Note: the PDK is modified. The flow below ran on IHP SG13G2 with a modified .lib file, in which the cells' delays, pin capacitances and power were randomly rescaled. The results are therefore not those of the original IHP SG13G2. The other PDK files (.lef, .gds, wire RC) are unchanged.

File: src/rtl/alu_uart_if_pkg.sv
// Shared definitions for the ALU <-> UART bridge: default widths, FSM state
// encoding and the ALU opcode constants understood by the companion ALU.
package alu_uart_if_pkg;

   localparam int N_BITS_DEF = 8;
   localparam int N_OP_DEF   = 6;

   // ALU opcodes (low N_OP bits of the received opcode byte)
   localparam logic [N_OP_DEF-1:0] OP_SRL = 6'h02;
   localparam logic [N_OP_DEF-1:0] OP_SRA = 6'h03;
   localparam logic [N_OP_DEF-1:0] OP_ADD = 6'h20;
   localparam logic [N_OP_DEF-1:0] OP_SUB = 6'h22;
   localparam logic [N_OP_DEF-1:0] OP_AND = 6'h24;
   localparam logic [N_OP_DEF-1:0] OP_OR  = 6'h25;
   localparam logic [N_OP_DEF-1:0] OP_XOR = 6'h26;
   localparam logic [N_OP_DEF-1:0] OP_NOR = 6'h27;

   typedef enum logic [2:0] {
      ST_GET_A   = 3'd0,
      ST_GET_B   = 3'd1,
      ST_GET_OP  = 3'd2,
      ST_EXEC    = 3'd3,
      ST_SEND    = 3'd4,
      ST_WAIT_TX = 3'd5
   } state_t;

endpackage

File: src/rtl/alu_uart_if.sv
// Bridge between a UART and a combinational ALU: collects operand A, operand B
// and an opcode from three received bytes, lets the ALU settle for one cycle,
// then hands the result byte to the UART transmitter and waits for it to go.
module alu_uart_if
   import alu_uart_if_pkg::*;
#(
   parameter int N_BITS = N_BITS_DEF,
   parameter int N_OP   = N_OP_DEF
) (
   input  logic              clk,
   input  logic              reset,
   input  logic              rx_done,
   input  logic [N_BITS-1:0] rx_data,
   input  logic              tx_done,
   input  logic [N_BITS-1:0] alu_result,
   output logic [N_BITS-1:0] alu_a,
   output logic [N_BITS-1:0] alu_b,
   output logic [N_OP-1:0]   alu_op,
   output logic              tx_start,
   output logic [N_BITS-1:0] tx_data,
   output logic              busy,
   output logic [N_BITS-1:0] drop_cnt
);

   state_t state;
   state_t state_nxt;

   // State register
   always_ff @(posedge clk or posedge reset) begin
      if (reset) begin
         state <= ST_GET_A;
      end else begin
         state <= state_nxt;
      end
   end

   // Next-state logic; tx_done only matters in WAIT_TX, and an rx_done arriving
   // together with it is dropped rather than taken as the next operand A
   always_comb begin
      state_nxt = state;
      unique case (state)
         ST_GET_A:   if (rx_done) state_nxt = ST_GET_B;
         ST_GET_B:   if (rx_done) state_nxt = ST_GET_OP;
         ST_GET_OP:  if (rx_done) state_nxt = ST_EXEC;
         ST_EXEC:    state_nxt = ST_SEND;
         ST_SEND:    state_nxt = ST_WAIT_TX;
         ST_WAIT_TX: if (tx_done) state_nxt = ST_GET_A;
         default:    state_nxt = ST_GET_A;
      endcase
   end

   // Moore outputs decoded from the current state
   always_comb begin
      tx_start = (state == ST_SEND);
      busy     = (state == ST_EXEC) || (state == ST_SEND) || (state == ST_WAIT_TX);
   end

   // Operand and opcode capture; values persist until the next transaction overwrites them
   always_ff @(posedge clk or posedge reset) begin
      if (reset) begin
         alu_a  <= '0;
         alu_b  <= '0;
         alu_op <= '0;
      end else if (rx_done) begin
         case (state)
            ST_GET_A:  alu_a  <= rx_data;
            ST_GET_B:  alu_b  <= rx_data;
            ST_GET_OP: alu_op <= rx_data[N_OP-1:0];
            default:   ;
         endcase
      end
   end

   // Result capture at the end of EXEC, once the ALU has had a full cycle to settle
   always_ff @(posedge clk or posedge reset) begin
      if (reset) begin
         tx_data <= '0;
      end else if (state == ST_EXEC) begin
         tx_data <= alu_result;
      end
   end

   // Saturating count of bytes that arrived while a result was in flight
   always_ff @(posedge clk or posedge reset) begin
      if (reset) begin
         drop_cnt <= '0;
      end else if (rx_done && busy && (drop_cnt != '1)) begin
         drop_cnt <= drop_cnt + N_BITS'(1);
      end
   end

endmodule
File: config.mk
export PLATFORM = ihp-sg13g2
export DESIGN_NAME = alu_uart_if
export DESIGN_NICKNAME = d
export VERILOG_FILES = /design/src/rtl/alu_uart_if_pkg.sv /design/src/rtl/alu_uart_if.sv
export SDC_FILE = /design/constraint.sdc
export NUM_CORES = 1
export LEC_CHECK = 0
export BUFFER_PORTS_ARGS = -buffer_cell sg13g2_buf_2
export CORE_MARGIN = 24
export CORE_UTILIZATION = 54
export DETAILED_ROUTE_END_ITERATION = 8
export GPL_TIMING_DRIVEN = 0
export LIB_FILES = /design/modified/sg13g2_stdcell_typ_1p20V_25C.lib
export PLACE_DENSITY = 0.84
export SLEW_MARGIN = 20
export SYNTH_ARGS = -nofsm -noshare
export SYNTH_HDL_FRONTEND = slang
export SYNTH_SLANG_ARGS = --single-unit
export TNS_END_PERCENT = 20
File: constraint.sdc
create_clock -name clk -period 5.94 [get_ports clk]
set_input_delay 1.782 -clock clk [delete_from_list [all_inputs] [get_ports clk]]
set_output_delay 1.782 -clock clk [all_outputs]
set_load 0.01 [all_outputs]
File: ihp-sg13g2_excerpts/config.mk
# From ihp-sg13g2/config.mk (excerpt)
# The design's config.mk overrides what is set with ?=.
export DONT_USE_CELLS += \
sg13g2_lgcp_1 \
sg13g2_sighold \
sg13g2_slgcp_1 \
sg13g2_dfrbp_2
export MIN_ROUTING_LAYER    ?= Metal2
export MAX_ROUTING_LAYER    ?= Metal5
File: ihp-sg13g2_excerpts/tech.lef
# From ihp-sg13g2/lef/sg13g2_tech.lef (excerpt)
LAYER Metal2
  TYPE ROUTING ;
  DIRECTION VERTICAL ;
  PITCH 0.48 ;
  WIDTH 0.20 ;
END Metal2
LAYER Metal3
  TYPE ROUTING ;
  DIRECTION HORIZONTAL ;
  PITCH 0.42 ;
  WIDTH 0.20 ;
END Metal3
LAYER Metal4
  TYPE ROUTING ;
  DIRECTION VERTICAL ;
  PITCH 0.48 ;
  WIDTH 0.20 ;
END Metal4
LAYER Metal5
  TYPE ROUTING ;
  DIRECTION HORIZONTAL ;
  PITCH 0.42 ;
  WIDTH 0.20 ;
END Metal5
# From ihp-sg13g2/lef/sg13g2_stdcell.lef (excerpt)
SITE CoreSite
  CLASS CORE ;
  SIZE 0.48 BY 3.78 ;
END CoreSite
File: ihp-sg13g2_excerpts/setRC.tcl
# From ihp-sg13g2/setRC.tcl (excerpt)
# Resistance in kohm and capacitance in pF, per um of wire. Final timing uses extracted values instead.
set_layer_rc -layer Metal2 -resistance 2.53519E-03 -capacitance 1.69121E-04
set_layer_rc -layer Metal3 -resistance 1.54329E-03 -capacitance 1.82832E-04
set_layer_rc -layer Metal4 -resistance 6.31424E-04 -capacitance 1.66454E-04
set_layer_rc -layer Metal5 -resistance 6.84051E-04 -capacitance 8.57431E-05
set_wire_rc -signal -resistance 2.07259E-03 -capacitance 1.73072E-04
set_wire_rc -clock -resistance 2.48603E-03 -capacitance 1.44812E-04
File: ihp-sg13g2_excerpts/modified/cells.lib
/* modified .lib: these are not the original PDK's values */
/* Excerpt of the modified library that the flow read. It holds, for a selection of cell families,
   the type with the most instances after synthesis of the first run. Some cells of the worst setup
   path after layout of the first run are included. Delay tables are given for some arcs of that
   path, cut to the rows and columns near its slews and loads. The other tables are samples, cut to
   their first index points. Everything else is left out. */
/* /design/modified/sg13g2_stdcell_typ_1p20V_25C.lib (modified) */
library (sg13g2_stdcell_typ_1p20V_25C) {
  delay_model : table_lookup;
  capacitive_load_unit (1,pf);
  leakage_power_unit : "1pW";
  time_unit : "1ns";
  voltage_unit : "1V";
  nom_voltage : 1.2;
  power_lut_template (POWER_7x7ds1) {
    variable_1 : input_transition_time;
    variable_2 : total_output_net_capacitance;
  }
  lu_table_template (TIMING_DELAY_7x7ds1) {
    variable_1 : input_net_transition;
    variable_2 : total_output_net_capacitance;
  }
  power_lut_template (passive_POWER_7x1ds1) {
    variable_1 : input_transition_time;
  }
  cell (sg13g2_a21o_2) {
    area : 14.5152;
    cell_leakage_power : 195.131;
    pin (X) {
      direction : "output";
      function : "((A1*A2)+B1)";
      max_capacitance : 0.6;
      timing () {
        related_pin : "A1";
        timing_sense : positive_unate;
        timing_type : combinational;
        cell_rise (TIMING_DELAY_7x7ds1) {
          index_1 ("0.0186, 0.0966");
          index_2 ("0.001, 0.0468");
          values ( \
            "0.139924, 0.265262", \
            "0.200898, 0.32719" \
          );
        }
      }
    }
    pin (A1) {
      direction : "input";
      capacitance : 0.00373936;
      rise_capacitance : 0.00369539;
      fall_capacitance : 0.00378335;
    }
    pin (A2) {
      direction : "input";
      capacitance : 0.00373117;
      rise_capacitance : 0.00376609;
      fall_capacitance : 0.00369625;
    }
    pin (B1) {
      direction : "input";
      capacitance : 0.0035456;
      rise_capacitance : 0.0036059;
      fall_capacitance : 0.00348531;
    }
  }
  cell (sg13g2_and2_1) {
    area : 9.072;
    cell_leakage_power : 144.491;
    pin (X) {
      direction : "output";
      function : "(A*B)";
      max_capacitance : 0.3;
      timing () {
        related_pin : "A";
        timing_sense : positive_unate;
        timing_type : combinational;
        cell_rise (TIMING_DELAY_7x7ds1) {
          index_1 ("0.0186, 0.0966, 0.174");
          index_2 ("0.001, 0.0234, 0.039");
          values ( \
            "0.0583418, 0.118872, 0.157331", \
            "0.0866687, 0.148056, 0.186447", \
            "0.105258, 0.167372, 0.205962" \
          );
        }
      }
    }
    pin (A) {
      direction : "input";
      capacitance : 0.00239001;
      rise_capacitance : 0.00239171;
      fall_capacitance : 0.0023883;
    }
    pin (B) {
      direction : "input";
      capacitance : 0.00238395;
      rise_capacitance : 0.00243413;
      fall_capacitance : 0.00233378;
    }
  }
  cell (sg13g2_buf_1) {
    area : 7.2576;
    pin (X) {
      direction : "output";
      function : "A";
      max_capacitance : 0.3;
      timing () {
        related_pin : "A";
        timing_sense : positive_unate;
        timing_type : combinational;
        cell_rise (TIMING_DELAY_7x7ds1) {
          index_1 ("0.0186, 0.0966, 0.174");
          index_2 ("0.001, 0.0234, 0.039, 0.0648, 0.108");
          values ( \
            "0.0492039, 0.114162, 0.157302, 0.228511, 0.347459", \
            "0.0821446, 0.147736, 0.190946, 0.262043, 0.381174", \
            "0.10275, 0.169071, 0.2122, 0.283416, 0.402387" \
          );
        }
      }
    }
    pin (A) {
      direction : "input";
      capacitance : 0.00269343;
      rise_capacitance : 0.00272835;
      fall_capacitance : 0.00265852;
    }
  }
  cell (sg13g2_buf_2) {
    area : 9.072;
    cell_leakage_power : 183.36;
    pin (X) {
      direction : "output";
      function : "A";
      max_capacitance : 0.6;
      timing () {
        related_pin : "A";
        timing_sense : positive_unate;
        timing_type : combinational;
        cell_fall (TIMING_DELAY_7x7ds1) {
          index_1 ("0.0186, 0.0966, 0.174");
          index_2 ("0.001, 0.0468");
          values ( \
            "0.0604372, 0.121342", \
            "0.0963554, 0.158548", \
            "0.11997, 0.184048" \
          );
        }
      }
    }
    pin (A) {
      direction : "input";
      capacitance : 0.00311692;
      rise_capacitance : 0.00316897;
      fall_capacitance : 0.00306487;
    }
  }
  cell (sg13g2_dfrbpq_1) {
    area : 48.9888;
    cell_leakage_power : 423.728;
    pin (Q) {
      direction : "output";
      function : "IQ";
      max_capacitance : 0.3;
      timing () {
        related_pin : "CLK";
        timing_sense : non_unate;
        timing_type : rising_edge;
        cell_rise (TIMING_DELAY_7x7ds1) {
          index_1 ("0.0186, 0.0966");
          index_2 ("0.0234, 0.039");
          values ( \
            "0.288023, 0.344334", \
            "0.337613, 0.394074" \
          );
        }
      }
    }
    pin (CLK) {
      direction : "input";
      capacitance : 0.0034621;
      rise_capacitance : 0.00371169;
      fall_capacitance : 0.00317091;
      internal_power () {
        rise_power (passive_POWER_7x1ds1) {
          index_1 ("0.0186, 0.0966, 0.174");
          values ( \
            "0.01889, 0.0182295, 0.0182746" \
          );
        }
      }
    }
    pin (D) {
      direction : "input";
      capacitance : 0.00177452;
      rise_capacitance : 0.00176191;
      fall_capacitance : 0.00178715;
    }
    pin (RESET_B) {
      direction : "input";
      capacitance : 0.00635832;
      rise_capacitance : 0.00637074;
      fall_capacitance : 0.00634798;
    }
    ff (IQ,IQN) {
      clear : "RESET_B'";
      clocked_on : "CLK";
      next_state : "D";
    }
  }
  cell (sg13g2_inv_1) {
    area : 5.4432;
    cell_leakage_power : 83.1642;
    pin (Y) {
      direction : "output";
      function : "!(A)";
      max_capacitance : 0.3;
      timing () {
        related_pin : "A";
        timing_sense : negative_unate;
        timing_type : combinational;
        cell_rise (TIMING_DELAY_7x7ds1) {
          index_1 ("0.0186, 0.0966, 0.174");
          index_2 ("0.001, 0.0234, 0.039");
          values ( \
            "0.0250889, 0.103574, 0.156327", \
            "0.0485967, 0.155402, 0.210257", \
            "0.0603403, 0.196457, 0.257709" \
          );
        }
      }
    }
    pin (A) {
      direction : "input";
      capacitance : 0.00309685;
      rise_capacitance : 0.00315274;
      fall_capacitance : 0.00304097;
    }
  }
  cell (sg13g2_mux2_1) {
    area : 18.144;
    cell_leakage_power : 184.754;
    pin (X) {
      direction : "output";
      function : "(!S*A0)+(S*A1)";
      max_capacitance : 0.3;
      timing () {
        related_pin : "A0";
        timing_sense : positive_unate;
        timing_type : combinational;
        cell_rise (TIMING_DELAY_7x7ds1) {
          index_1 ("0.0186, 0.0966");
          index_2 ("0.001, 0.0234, 0.039");
          values ( \
            "0.104202, 0.197346, 0.255893", \
            "0.151042, 0.244625, 0.3033" \
          );
        }
      }
      internal_power () {
        related_pin : "S";
        rise_power (POWER_7x7ds1) {
          index_1 ("0.0186, 0.0966, 0.174");
          index_2 ("0.001, 0.0234, 0.039");
          values ( \
            "0.00934907, 0.00974109, 0.00976942", \
            "0.00925499, 0.00962713, 0.00968728", \
            "0.00922286, 0.00952207, 0.00958552" \
          );
        }
      }
    }
    pin (A0) {
      direction : "input";
      capacitance : 0.00350349;
      rise_capacitance : 0.00355699;
      fall_capacitance : 0.00344998;
    }
    pin (A1) {
      direction : "input";
      capacitance : 0.00363461;
      rise_capacitance : 0.00368789;
      fall_capacitance : 0.00358132;
    }
    pin (S) {
      direction : "input";
      capacitance : 0.00636339;
      rise_capacitance : 0.0064217;
      fall_capacitance : 0.00630508;
    }
  }
  cell (sg13g2_nand2_1) {
    area : 7.2576;
    cell_leakage_power : 62.5591;
    pin (Y) {
      direction : "output";
      function : "!(A*B)";
      max_capacitance : 0.3;
      timing () {
        related_pin : "A";
        timing_sense : negative_unate;
        timing_type : combinational;
        cell_fall (TIMING_DELAY_7x7ds1) {
          index_1 ("0.174, 0.3294");
          index_2 ("0.001, 0.0234");
          values ( \
            "0.0618263, 0.189126", \
            "0.078334, 0.241726" \
          );
        }
      }
      internal_power () {
        related_pin : "B";
        rise_power (POWER_7x7ds1) {
          index_1 ("0.0186, 0.0966, 0.174");
          index_2 ("0.001, 0.0234");
          values ( \
            "0.00224424, 0.00241398", \
            "0.00206872, 0.00225736", \
            "0.00220257, 0.00218641" \
          );
        }
      }
    }
    pin (A) {
      direction : "input";
      capacitance : 0.0040403;
      rise_capacitance : 0.0040987;
      fall_capacitance : 0.00398191;
    }
    pin (B) {
      direction : "input";
      capacitance : 0.00416937;
      rise_capacitance : 0.00433444;
      fall_capacitance : 0.00400428;
    }
  }
  cell (sg13g2_nand3b_1) {
    area : 12.7008;
    pin (Y) {
      direction : "output";
      function : "!(!A_N*B*C)";
      max_capacitance : 0.3;
      timing () {
        related_pin : "A_N";
        timing_sense : positive_unate;
        timing_type : combinational;
        cell_rise (TIMING_DELAY_7x7ds1) {
          index_1 ("0.174, 0.3294");
          index_2 ("0.001, 0.0234, 0.039");
          values ( \
            "0.103008, 0.164735, 0.205659", \
            "0.131418, 0.19462, 0.235179" \
          );
        }
      }
    }
    pin (A_N) {
      direction : "input";
      capacitance : 0.00311158;
      rise_capacitance : 0.00315353;
      fall_capacitance : 0.00306963;
    }
    pin (B) {
      direction : "input";
      capacitance : 0.00416233;
      rise_capacitance : 0.00431031;
      fall_capacitance : 0.00401433;
    }
    pin (C) {
      direction : "input";
      capacitance : 0.00418578;
      rise_capacitance : 0.00435561;
      fall_capacitance : 0.00401594;
    }
  }
  cell (sg13g2_nor2b_1) {
    area : 9.072;
    cell_leakage_power : 200.597;
    pin (Y) {
      direction : "output";
      function : "!(A+!B_N)";
      max_capacitance : 0.3;
      timing () {
        related_pin : "A";
        timing_sense : negative_unate;
        timing_type : combinational;
        cell_rise (TIMING_DELAY_7x7ds1) {
          index_1 ("0.0186, 0.0966");
          index_2 ("0.001, 0.0234");
          values ( \
            "0.0346156, 0.164726", \
            "0.057089, 0.199293" \
          );
        }
      }
    }
    pin (A) {
      direction : "input";
      capacitance : 0.00277731;
      rise_capacitance : 0.00284751;
      fall_capacitance : 0.0027071;
    }
    pin (B_N) {
      direction : "input";
      capacitance : 0.00215263;
      rise_capacitance : 0.00218132;
      fall_capacitance : 0.00212395;
    }
  }
  cell (sg13g2_o21ai_1) {
    area : 9.072;
    cell_leakage_power : 129.173;
    pin (Y) {
      direction : "output";
      function : "!((A1+A2)*B1)";
      max_capacitance : 0.3;
      timing () {
        related_pin : "A1";
        timing_sense : negative_unate;
        timing_type : combinational;
        cell_rise (TIMING_DELAY_7x7ds1) {
          index_1 ("0.0186, 0.0966");
          index_2 ("0.001, 0.0234");
          values ( \
            "0.0768677, 0.257171", \
            "0.109651, 0.294437" \
          );
        }
      }
    }
    pin (A1) {
      direction : "input";
      capacitance : 0.00411329;
      rise_capacitance : 0.0042263;
      fall_capacitance : 0.00400028;
    }
    pin (A2) {
      direction : "input";
      capacitance : 0.00407553;
      rise_capacitance : 0.0043036;
      fall_capacitance : 0.00384747;
    }
    pin (B1) {
      direction : "input";
      capacitance : 0.00391575;
      rise_capacitance : 0.00402554;
      fall_capacitance : 0.00380596;
    }
  }
  cell (sg13g2_or2_1) {
    area : 9.072;
    cell_leakage_power : 88.4691;
    pin (X) {
      direction : "output";
      function : "(A+B)";
      max_capacitance : 0.3;
      timing () {
        related_pin : "A";
        timing_sense : positive_unate;
        timing_type : combinational;
        cell_rise (TIMING_DELAY_7x7ds1) {
          index_1 ("0.0186, 0.0966, 0.174");
          index_2 ("0.001, 0.0234");
          values ( \
            "0.0479117, 0.10399", \
            "0.0795008, 0.136024", \
            "0.0998725, 0.157134" \
          );
        }
      }
    }
    pin (A) {
      direction : "input";
      capacitance : 0.00308594;
      rise_capacitance : 0.00307413;
      fall_capacitance : 0.00309774;
    }
    pin (B) {
      direction : "input";
      capacitance : 0.0028714;
      rise_capacitance : 0.0029362;
      fall_capacitance : 0.00280659;
    }
  }
}
(results with the modified .lib)
==> Cells and area after synthesis of the first run, for the excerpt's cell types <==
{ "synth_cells_by_type": {"columns": ["cell_type", "n", "total_area_um2"], "rows": [
  ["dfrbpq_1", 41, 2008.5],
  ["mux2_1", 37, 671.3],
  ["nand2_1", 10, 72.6],
  ["inv_1", 7, 38.1],
  ["nor2b_1", 6, 54.4],
  ["o21ai_1", 4, 36.3],
  ["a21o_2", 1, 14.5],
  ["nand3b_1", 1, 12.7],
  ["and2_1", 1, 9.1],
  ["buf_2", 1, 9.1],
  ["or2_1", 1, 9.1],
  ["buf_1", 1, 7.3],
  ["types not in the excerpt (10)", 15, 156.0],
  ["total", 126, 3099.0]
]} }

==> Cell delays on the worst setup path of the routed design of the first run <==
Extracted parasitics: loads include the wires, and delays are computed at the effective capacitance, not at the whole load.
{ "layout_launch": {"kind": "reg-to-output", "launch_clk_at_ns": 0.2322} }
{ "layout_arcs": {"columns": ["cell_type", "arc", "edge_in_out", "input_wire_delay_ns", "input_transition_ns", "load_pF", "arc_delay_ns"], "rows": [
  ["dfrbpq_1", "CLK to Q", "rise to rise", 0.0000, 0.0490, 0.0347, 0.3477],
  ["nand3b_1", "A_N to Y", "rise to rise", 0.0006, 0.1896, 0.0095, 0.1293],
  ["buf_1", "A to X", "rise to rise", 0.0001, 0.0734, 0.0204, 0.1287],
  ["buf_1", "A to X", "rise to rise", 0.0001, 0.0898, 0.0577, 0.2392],
  ["nand2_1", "A to Y", "rise to fall", 0.0004, 0.2365, 0.0105, 0.1287],
  ["buf_2", "A to X", "fall to fall", 0.0001, 0.0992, 0.0127, 0.1130]
]} }
{ "layout_capture": {"arrival_ns": 1.3203, "required_time_ns": 4.1580, "path_slack_ns": 2.8377} }

(results with the modified .lib)
==> metrics.yaml, run 1 <==
status:
  status: "complete, no violations"
routing:
  drc: 0
  vias: 1187
  drt-pass1-iter-count: 4
  wl_mm: 6.35
  ant_nets: 0
  vias_per_cell: 5.68
  drt-wirelength-per-cell_um: 30.4
  drtIter0Drc: 88
yosys:
  syn_area_um2: 3100
  yosysTopAreaCell: "dfrbpq_1"
  yosysTopAreaCellShare_pct: 64.8
  synth_cell_type_count: 22
  synthesis.nets: 146
  synthCells: 126
  postSynthAreaPerCell_um2: 24.6
  synth_most_common_cell: "dfrbpq_1"
  synth_seq_cells: 41
  ys_seq_area_share_pct: 64.8
  synth_common_cells: "dfrbpq_1, mux2_1, nand2_1"
  yosysWarnings: 1
  synthTopCellsByArea: "dfrbpq_1, mux2_1, nand2_1"
  synth_flop_cell: "dfrbpq_1"
pwr:
  cellPowerDensity_nw_per_um2: 379
  peakVddDrop_uv: 2130
  p_leak_nw: 108
clocking:
  cts.sinks: 41
  cts_tree: "built"
  numCtsBuffers: 9
  cts_buffer_depth: 2
  cts_root_buf: "buf_4"
  cts_resized: 0
  ctsHoldBuffers: 0
  path_clk_slew_ns: 0.05
  clkLatencyLatePin_ns: 0.23
  postCtsSetupRepairBufs: 0
  htree_levels: 3
sta:
  finalSetupViolCount: 0
  finalCritPeriodShare_pct: 52.2
  fin_worst_hold_slack_ns: 0.439
  fin_crit_ns: 3.10
  skew_ns: 0.00560
  hold_viol_final: 0
  slew_headroom_pct: 85.1
  setup_tns_ns: 0
  final_max_slew_viol_count: 0
  rsz0062_at_grt: "false"
  worstMarginPinSlew_ns: 0.373
  clock.fmax_mhz: 322
  drv_fanout: 0
worst_setup_path:
  path_class: "reg2out"
  critPathLaunchType: "flop"
  cp-end-kind: "output pin"
  crit_path_start: "state[2]"
  worstPathRequired_ns: 4.16
  cp.arrival_ns: 1.32
  cp_max_fo: 8
  reg2reg_from: "state[1]"
placed_design:
  port_buffers: 59
  gp_congestion: 0.571
  dpl.hpwl_mm: 5.13
global_route:
  grt_use_metal2_pct: 15.0
  antenna_found_initial: 0
  track_usage_pct: 5.82
  grtUsagemetal3_pct: 9.01
  gr-total-overflow: 0
  grt_pass1_wl_mm: 9.47
  grt_max_degree: 9
  grt-busiest-layer: "Metal2"
  grt_pass1_vias: 1302
  globalRoutemetal4Util_pct: 0
hold_path:
  worstHoldStart: "alu_b[0]"
  hp-class: "reg2reg"
floorplanning:
  dieArea_um2: 15300
  core.rowCount: 19
  core_um2: 5410
  initial_core_util_pct: 57.3
  die_h_um: 124
  tap_cells: 0
  die_w_um: 124
  io_pins: 60
finish:
  finalCoreUtilization_pct: 71.8
  areaGrowthSynthToFinish_pct: 25.4
  ff_latch_area_um2: 2010
  diodes: 0
  multi_input_comb_area_um2: 1040
  nNetsFinal: 224
  fillerInstances: 230
  drive_above_1_share_pct: 37.8
job:
  cap_viol_max_count: 0
## per-layer routing
layer,vias to the layer above,part of all wire [%],wire [um]
Metal1,633,-,-
Metal2,542,55,3520
Metal3,12,44,2780
Metal4,0,0.77,49
Metal5,-,0,0
## placed cells by master, fill, tap and decap left out, drive strengths merged, types with 2 or more instances in the layout
cell type and n:
nor2 4, nor3 2, buf 85, nand4 2, dfrbpq 41, a21o 2
o21ai 4, nand2b 2, mux2 37, inv 7, nand2 10, nor2b 6
## state kept, by name (all words and copies together), names as in the netlist
register / count
tx_data: 8
alu_b: 8
drop_cnt: 8
alu_op: 6
alu_a: 8
state: 3
## area by class of cell
| type | instances | share of cell area (%) |
|---|---|---|
| Buffer | 2 | 0.420 |
| Clock buffer | 16 | 5.00 |
| Inverter | 7 | 0.980 |
| Multi-Input combinational cell | 76 | 26.7 |
| Sequential cell | 41 | 51.7 |
| Timing Repair Buffer | 67 | 15.3 |
## where the power goes
part | switching [mW] | total [mW] | internal (mW)
Sequential | 0.0636 | 1.00 | 0.939
Combinational | 0.139 | 0.316 | 0.177
Clock | 0.0719 | 0.155 | 0.0828
Total | 0.275 | 1.47 | 1.20
## logic make-up after synthesis
kind of cell           Yosys count  synth area share (%)
AO/OA/AOI/OAI                    8                  2.69
buffers and inverters            9                  1.76
flip-flops                      41                  64.8
multiplexers                    37                  21.7
AND/OR/NAND/NOR                 31                  9.08
## stage by stage
stage	cells	cell area, um2	worst slack, ns	total power, mW
2_1_floorplan	126	3100	2.73	1.18
3_3_place_gp	185	3630	2.45	1.31
3_5_place_dp	193	3690	3.02	1.33
4_1_cts	209	3890	2.82	1.48
5_1_grt	209	3890	2.73	1.52
6_report	209	3890	2.84	1.47
## final timing paths
check | cells after the start | to | slack, ns
min in group asynchronous | 3 | drop_cnt[5] | 1.98
hold / removal | 1 | alu_b[0] | 0.44
hold reg to reg | 1 | alu_b[0] | 0.44
setup / recovery | 5 | busy | 2.84
max in group asynchronous | 4 | alu_a[2] | 3.58
setup reg to reg | 4 | drop_cnt[6] | 4.47
## worst max-delay path, stage by stage, from the launching register on
cell      delay [ns]
dfrbpq_1        0.35
nand3b_1        0.13
buf_1           0.13
buf_1           0.24
nand2_1         0.13
buf_2           0.11
Note: power is estimated with default switching activity, not from simulation.
==> run 2: changes to the inputs <==
CORE_UTILIZATION = 50   (was 54)
PLACE_DENSITY = 0.78   (was 0.84)
clock period = 3.2 ns   (was 5.94 ns; I/O delays follow)
(results with the modified .lib)
==> run 2 against run 1 <==
  * Utilization is 6.5 points lower
  * Worst hold slack worse by 0.0024 ns
  * Clock skew hardly changed
  * Cell count stayed put
  * Non-clock buffer count stayed put
  * Routed wire length is 3.9% lower
  * Register-to-register slack worse by 2.7 ns
  * Design area stayed put
  * Largest cell class unchanged
  * Largest power group unchanged
  * Highest routed layer unchanged
==> metrics.yaml, run 2 (synthesis results as in run 1) <==
worst_setup_path:
  reg2reg_from: "state[0]"
  path_class: "reg2out"
  critPathLaunchType: "flop"
  cp.arrival_ns: 1.03
  crit_cells: 4
  crit_path_start: "state[0]"
  cpMaxStageDelayCell: "dfrbpq_1"
  max_stage_delay_ns: 0.34
  cp-end-kind: "output pin"
  cp_max_fo: 8
  worstSetupEndpoint: "busy"
  path_cells: "nand3b_1 -> buf_1 -> nand2_1 -> buf_2"
  critPathTopFamily: "flip-flops"
  regToRegSetupSlack_ns: 1.75
  rr_endpoint: "drop_cnt[6]"
  worstPathRequired_ns: 2.24
  reg2regPathDepth: 4
  critPathBufInv: 2
clocking:
  ctsHoldBuffers: 0
  numCtsBuffers: 9
  clkLatencyLatePin_ns: 0.23
  cts_resized: 0
  cts_buffer_depth: 2
  cts_root_buf: "buf_4"
  path_clk_slew_ns: 0.05
  cts_tree: "built"
  postCtsSetupRepairBufs: 0
  htree_levels: 3
  cts.sinks: 41
sta:
  finalCritPeriodShare_pct: 62.2
  skew_ns: 0.00544
  hold_viol_final: 0
  slew_headroom_pct: 84.3
  finalSetupViolCount: 0
  rsz0062_at_grt: "false"
  fin_crit_ns: 1.99
  final_max_slew_viol_count: 0
  worstMarginPinSlew_ns: 0.393
  clock.fmax_mhz: 502
  drv_fanout: 0
  setup_tns_ns: 0
placed_design:
  dp_cells: 193
  gp_congestion: 0.551
  port_buffers: 59
  dpl.hpwl_mm: 5.01
routing:
  vias: 1155
  drtIter0Drc: 38
  dr_wl_metal3_mm: 2.70
  wl_mm: 6.10
  drt-wirelength-per-cell_um: 29.2
  drt-pass1-iter-count: 4
  drt-metal2-wl_mm: 3.39
  drc: 0
  wl_metal4_um: 20
  ant_nets: 0
  vias_per_cell: 5.53
pwr:
  cellPowerDensity_nw_per_um2: 700
  peakVddDrop_uv: 3650
  p_leak_nw: 136
finish:
  nNetsFinal: 224
  fillerInstances: 273
  areaGrowthSynthToFinish_pct: 25.4
  diodes: 0
  layoutNonFillerInstCount: 209
  final_cell_mix: "buf_2, dfrbpq_1, mux2_1"
  final_common_cell: "buf_2"
  drive_above_1_share_pct: 37.8
hold_path:
  worstHoldStart: "alu_op[2]"
  hp-class: "reg2reg"
global_route:
  grt_pass1_wl_mm: 9.20
  antenna_found_initial: 0
  grt_pass1_vias: 1290
  track_usage_pct: 5.42
  gr-total-overflow: 0
  grt_max_degree: 9
floorplanning:
  initial_core_util_pct: 52.1
  core_um2: 5950
  die_h_um: 127
  core.rowCount: 20
  tap_cells: 0
  die_w_um: 127
  dieArea_um2: 16100
  io_pins: 60
status:
  status: "complete, no violations"
job:
  cap_viol_max_count: 0
## run 2: cell counts in the layout (fill, tap and decap cells not counted)
Identical to the previous run, type by type.
## run 2: worst reg2reg max path, delay by kind of cell, from the launching register on
family	cells	stage delay, ns
AOI/OAI and AO/OA	1	0.33
DFF	1	0.34
muxes	1	0.27
and+or+nand+nor	2	0.36
## run 2: worst min path at each step
stage                            to  slack [ns]  depth (start not counted)
after CTS                 alu_op[1]        0.44                          1
after floorplan            state[1]        0.39                          1
final                     alu_op[2]        0.44                          1
after global routing       alu_a[0]        0.46                          1
after detailed placement   state[1]        0.42                          1
after global placement     state[1]        0.40                          1
## run 2: power by group
| part | internal, mW | switching (mW) | total, mW |
|---|---|---|---|
| Sequential | 1.74 | 0.119 | 1.86 |
| Combinational | 0.328 | 0.242 | 0.571 |
| Clock | 0.154 | 0.135 | 0.289 |
| Total | 2.23 | 0.496 | 2.72 |
## run 2: layout make-up
cell class              count  area, um2  area share (%)
inverters                   7       38.1           0.980
clock buffers              16        194            5.00
multi-input cells          76       1040            26.7
flip-flops and latches     41       2010            51.7
plain buffers               2       16.3           0.420
repair buffers             67        593            15.3
## run 2: layer usage
layer   GRT usage [%]  share of wire [%]  vias to the layer above
Metal3           8.33                 44                        4
Metal5              0                  0                        -
Metal2           14.0                 55                      521
Metal4              0               0.33                        0
Metal1              -                  -                      630
## run 2: metrics by stage
stage / total power [mW] / instance area [um2] / util [%] / hold WS, ns / setup slack, ns
after floorplan: 2.19 / 3100 / - / 0.388 / 0.809
after global placement: 2.44 / 3630 / 61.1 / 0.395 / 0.513
after detailed placement: 2.46 / 3690 / 62.0 / 0.420 / 1.13
after CTS: 2.75 / 3890 / 65.3 / 0.444 / 1.20
after global routing: 2.83 / 3890 / 65.3 / 0.460 / 1.09
final: 2.72 / 3890 / 65.3 / 0.436 / 1.21
==> run 3: changes to the inputs <==
CORE_UTILIZATION = 46   (was 50)
PLACE_DENSITY = 0.75   (was 0.78)
clock period = 1.7 ns   (was 3.2 ns; I/O delays follow)
(results with the modified .lib)
==> run 3 against run 2 <==
  * Cell count rose by 1.4%
  * Routed wire length increased by 0.39%
  * Clock skew is 0.0030 ns lower
  * Combinational power increased by 94%
  * Design area grew 1.2%
  * Die area up 5.4%
  * Sequential share of layout area is 0.46 points lower
==> metrics.yaml, run 3 (synthesis results as in run 1) <==
floorplanning:
  core.rowCount: 21
  io_pins: 60
  die_h_um: 130
  die_w_um: 130
  tap_cells: 0
  dieArea_um2: 16900
  initial_core_util_pct: 47.6
  core_um2: 6520
hold_path:
  worstHoldStart: "state[1]"
  hold_depth: 1
  min_to: "state[0]"
  hp-class: "reg2reg"
global_route:
  grt_pass1_wl_mm: 9.24
  grt_max_degree: 9
  antenna_found_initial: 0
  track_usage_pct: 5.03
  gr-total-overflow: 0
  grt_pass1_vias: 1281
placed_design:
  port_buffers: 59
  dpl.hpwl_mm: 5.01
  dp_slack_ns: 0.0706
  dp_cells: 193
  gp_congestion: 0.547
status:
  status: "complete, no violations"
sta:
  clock.fmax_mhz: 626
  finalCritPeriodShare_pct: 94.0
  setup_tns_ns: 0
  final_max_slew_viol_count: 0
  worstMarginPinSlew_ns: 0.375
  rsz0062_at_grt: "false"
  hold_viol_final: 0
  fin_crit_ns: 1.60
  drv_fanout: 0
  skew_ns: 0.00241
  finalSetupViolCount: 0
  slew_headroom_pct: 85.0
  fin_ws_ns: 0.102
routing:
  drc: 0
  drt-pass1-iter-count: 4
  drtIter0Drc: 65
  drt-wirelength-per-cell_um: 28.9
  wl_mm: 6.13
  vias: 1168
  ant_nets: 0
  vias_per_cell: 5.51
clocking:
  numCtsBuffers: 9
  cts_buffer_depth: 2
  clkLatencyLatePin_ns: 0.23
  path_clk_slew_ns: 0.05
  htree_levels: 3
  cts.sinks: 41
  ctsHoldBuffers: 0
  cts_root_buf: "buf_4"
  cts_tree: "built"
worst_setup_path:
  reg2reg_from: "state[2]"
  cp_max_fo: 8
  path_class: "reg2out"
  cp-end-kind: "output pin"
  rr_endpoint: "drop_cnt[6]"
  cp.arrival_ns: 1.09
  reg2regPathDepth: 5
  critPathLaunchType: "flop"
  regToRegSetupSlack_ns: 0.29
  worstPathRequired_ns: 1.19
finish:
  areaGrowthSynthToFinish_pct: 26.9
  diodes: 0
  drive_above_1_share_pct: 39.6
  final_cell_mix: "buf_2, dfrbpq_1, mux2_1"
  nNetsFinal: 227
  layoutNonFillerInstCount: 212
  final_common_cell: "buf_2"
job:
  cap_viol_max_count: 0
pwr:
  peakVddDrop_uv: 10500
  p_leak_nw: 158
  cellPowerDensity_nw_per_um2: 1310
## run 3: changes by cell type in the layout (fill, tap and decap cells not counted), sizes merged
cell  change
buf       +3
## run 3: repair_timing
action                     in CTS  in global routing
setup endpoints to repair       1                  1
gates resized for setup         5                  1
setup buffers                   0                  3
pin swaps                       0                  0
## run 3: how the worst max path moves through the flow
stage                     startpoint        to  cells past startpoint
after global routing        state[0]      busy                      5
after detailed placement     rx_done  alu_a[2]                      6
final                       state[1]      busy                      5
after global placement       rx_done  alu_a[6]                      6
after floorplan              rx_done  alu_a[0]                      5
after CTS                   state[2]      busy                      5
## run 3: metrics by stage
stage | total power [mW] | area [um2] | hold slack (ns) | util [%]
CTS | 5.18 | 3900 | 0.402 | 59.9
global placement | 4.58 | 3640 | 0.410 | 55.8
finish | 5.16 | 3930 | 0.435 | 60.3
detailed placement | 4.63 | 3690 | 0.424 | 56.7
floorplan | 4.11 | 3100 | 0.388 | -
global route | 5.35 | 3930 | 0.451 | 60.3
## run 3: layout make-up
type / instances / area (um2)
Multi-Input combinational cell: 76 / 1040
Clock buffer: 16 / 194
Timing Repair Buffer: 70 / 631
Sequential cell: 41 / 2010
Fill cell: 353 / 2580
Inverter: 7 / 39.9
Buffer: 2 / 16.3
## run 3: metal layers
metal | GRT usage [%] | wire length, um | up-vias
Metal1 | - | - | 640
Metal2 | 13.3 | 3550 | 512
Metal3 | 7.54 | 2520 | 16
Metal4 | 0 | 64 | 0
Metal5 | 0 | 0 | -
## run 3: critical path, cell delays in order, from the launching register on
cell and delay (ns):
dfrbpq_2 0.30, nand3b_1 0.13, buf_1 0.15, buf_8 0.12, nand2_1 0.06, buf_2 0.10
## run 3: power breakdown
group | switching, mW | internal, mW | total, mW
Combinational | 0.468 | 0.640 | 1.11
Clock | 0.253 | 0.289 | 0.542
Sequential | 0.219 | 3.29 | 3.51
Total | 0.940 | 4.22 | 5.16
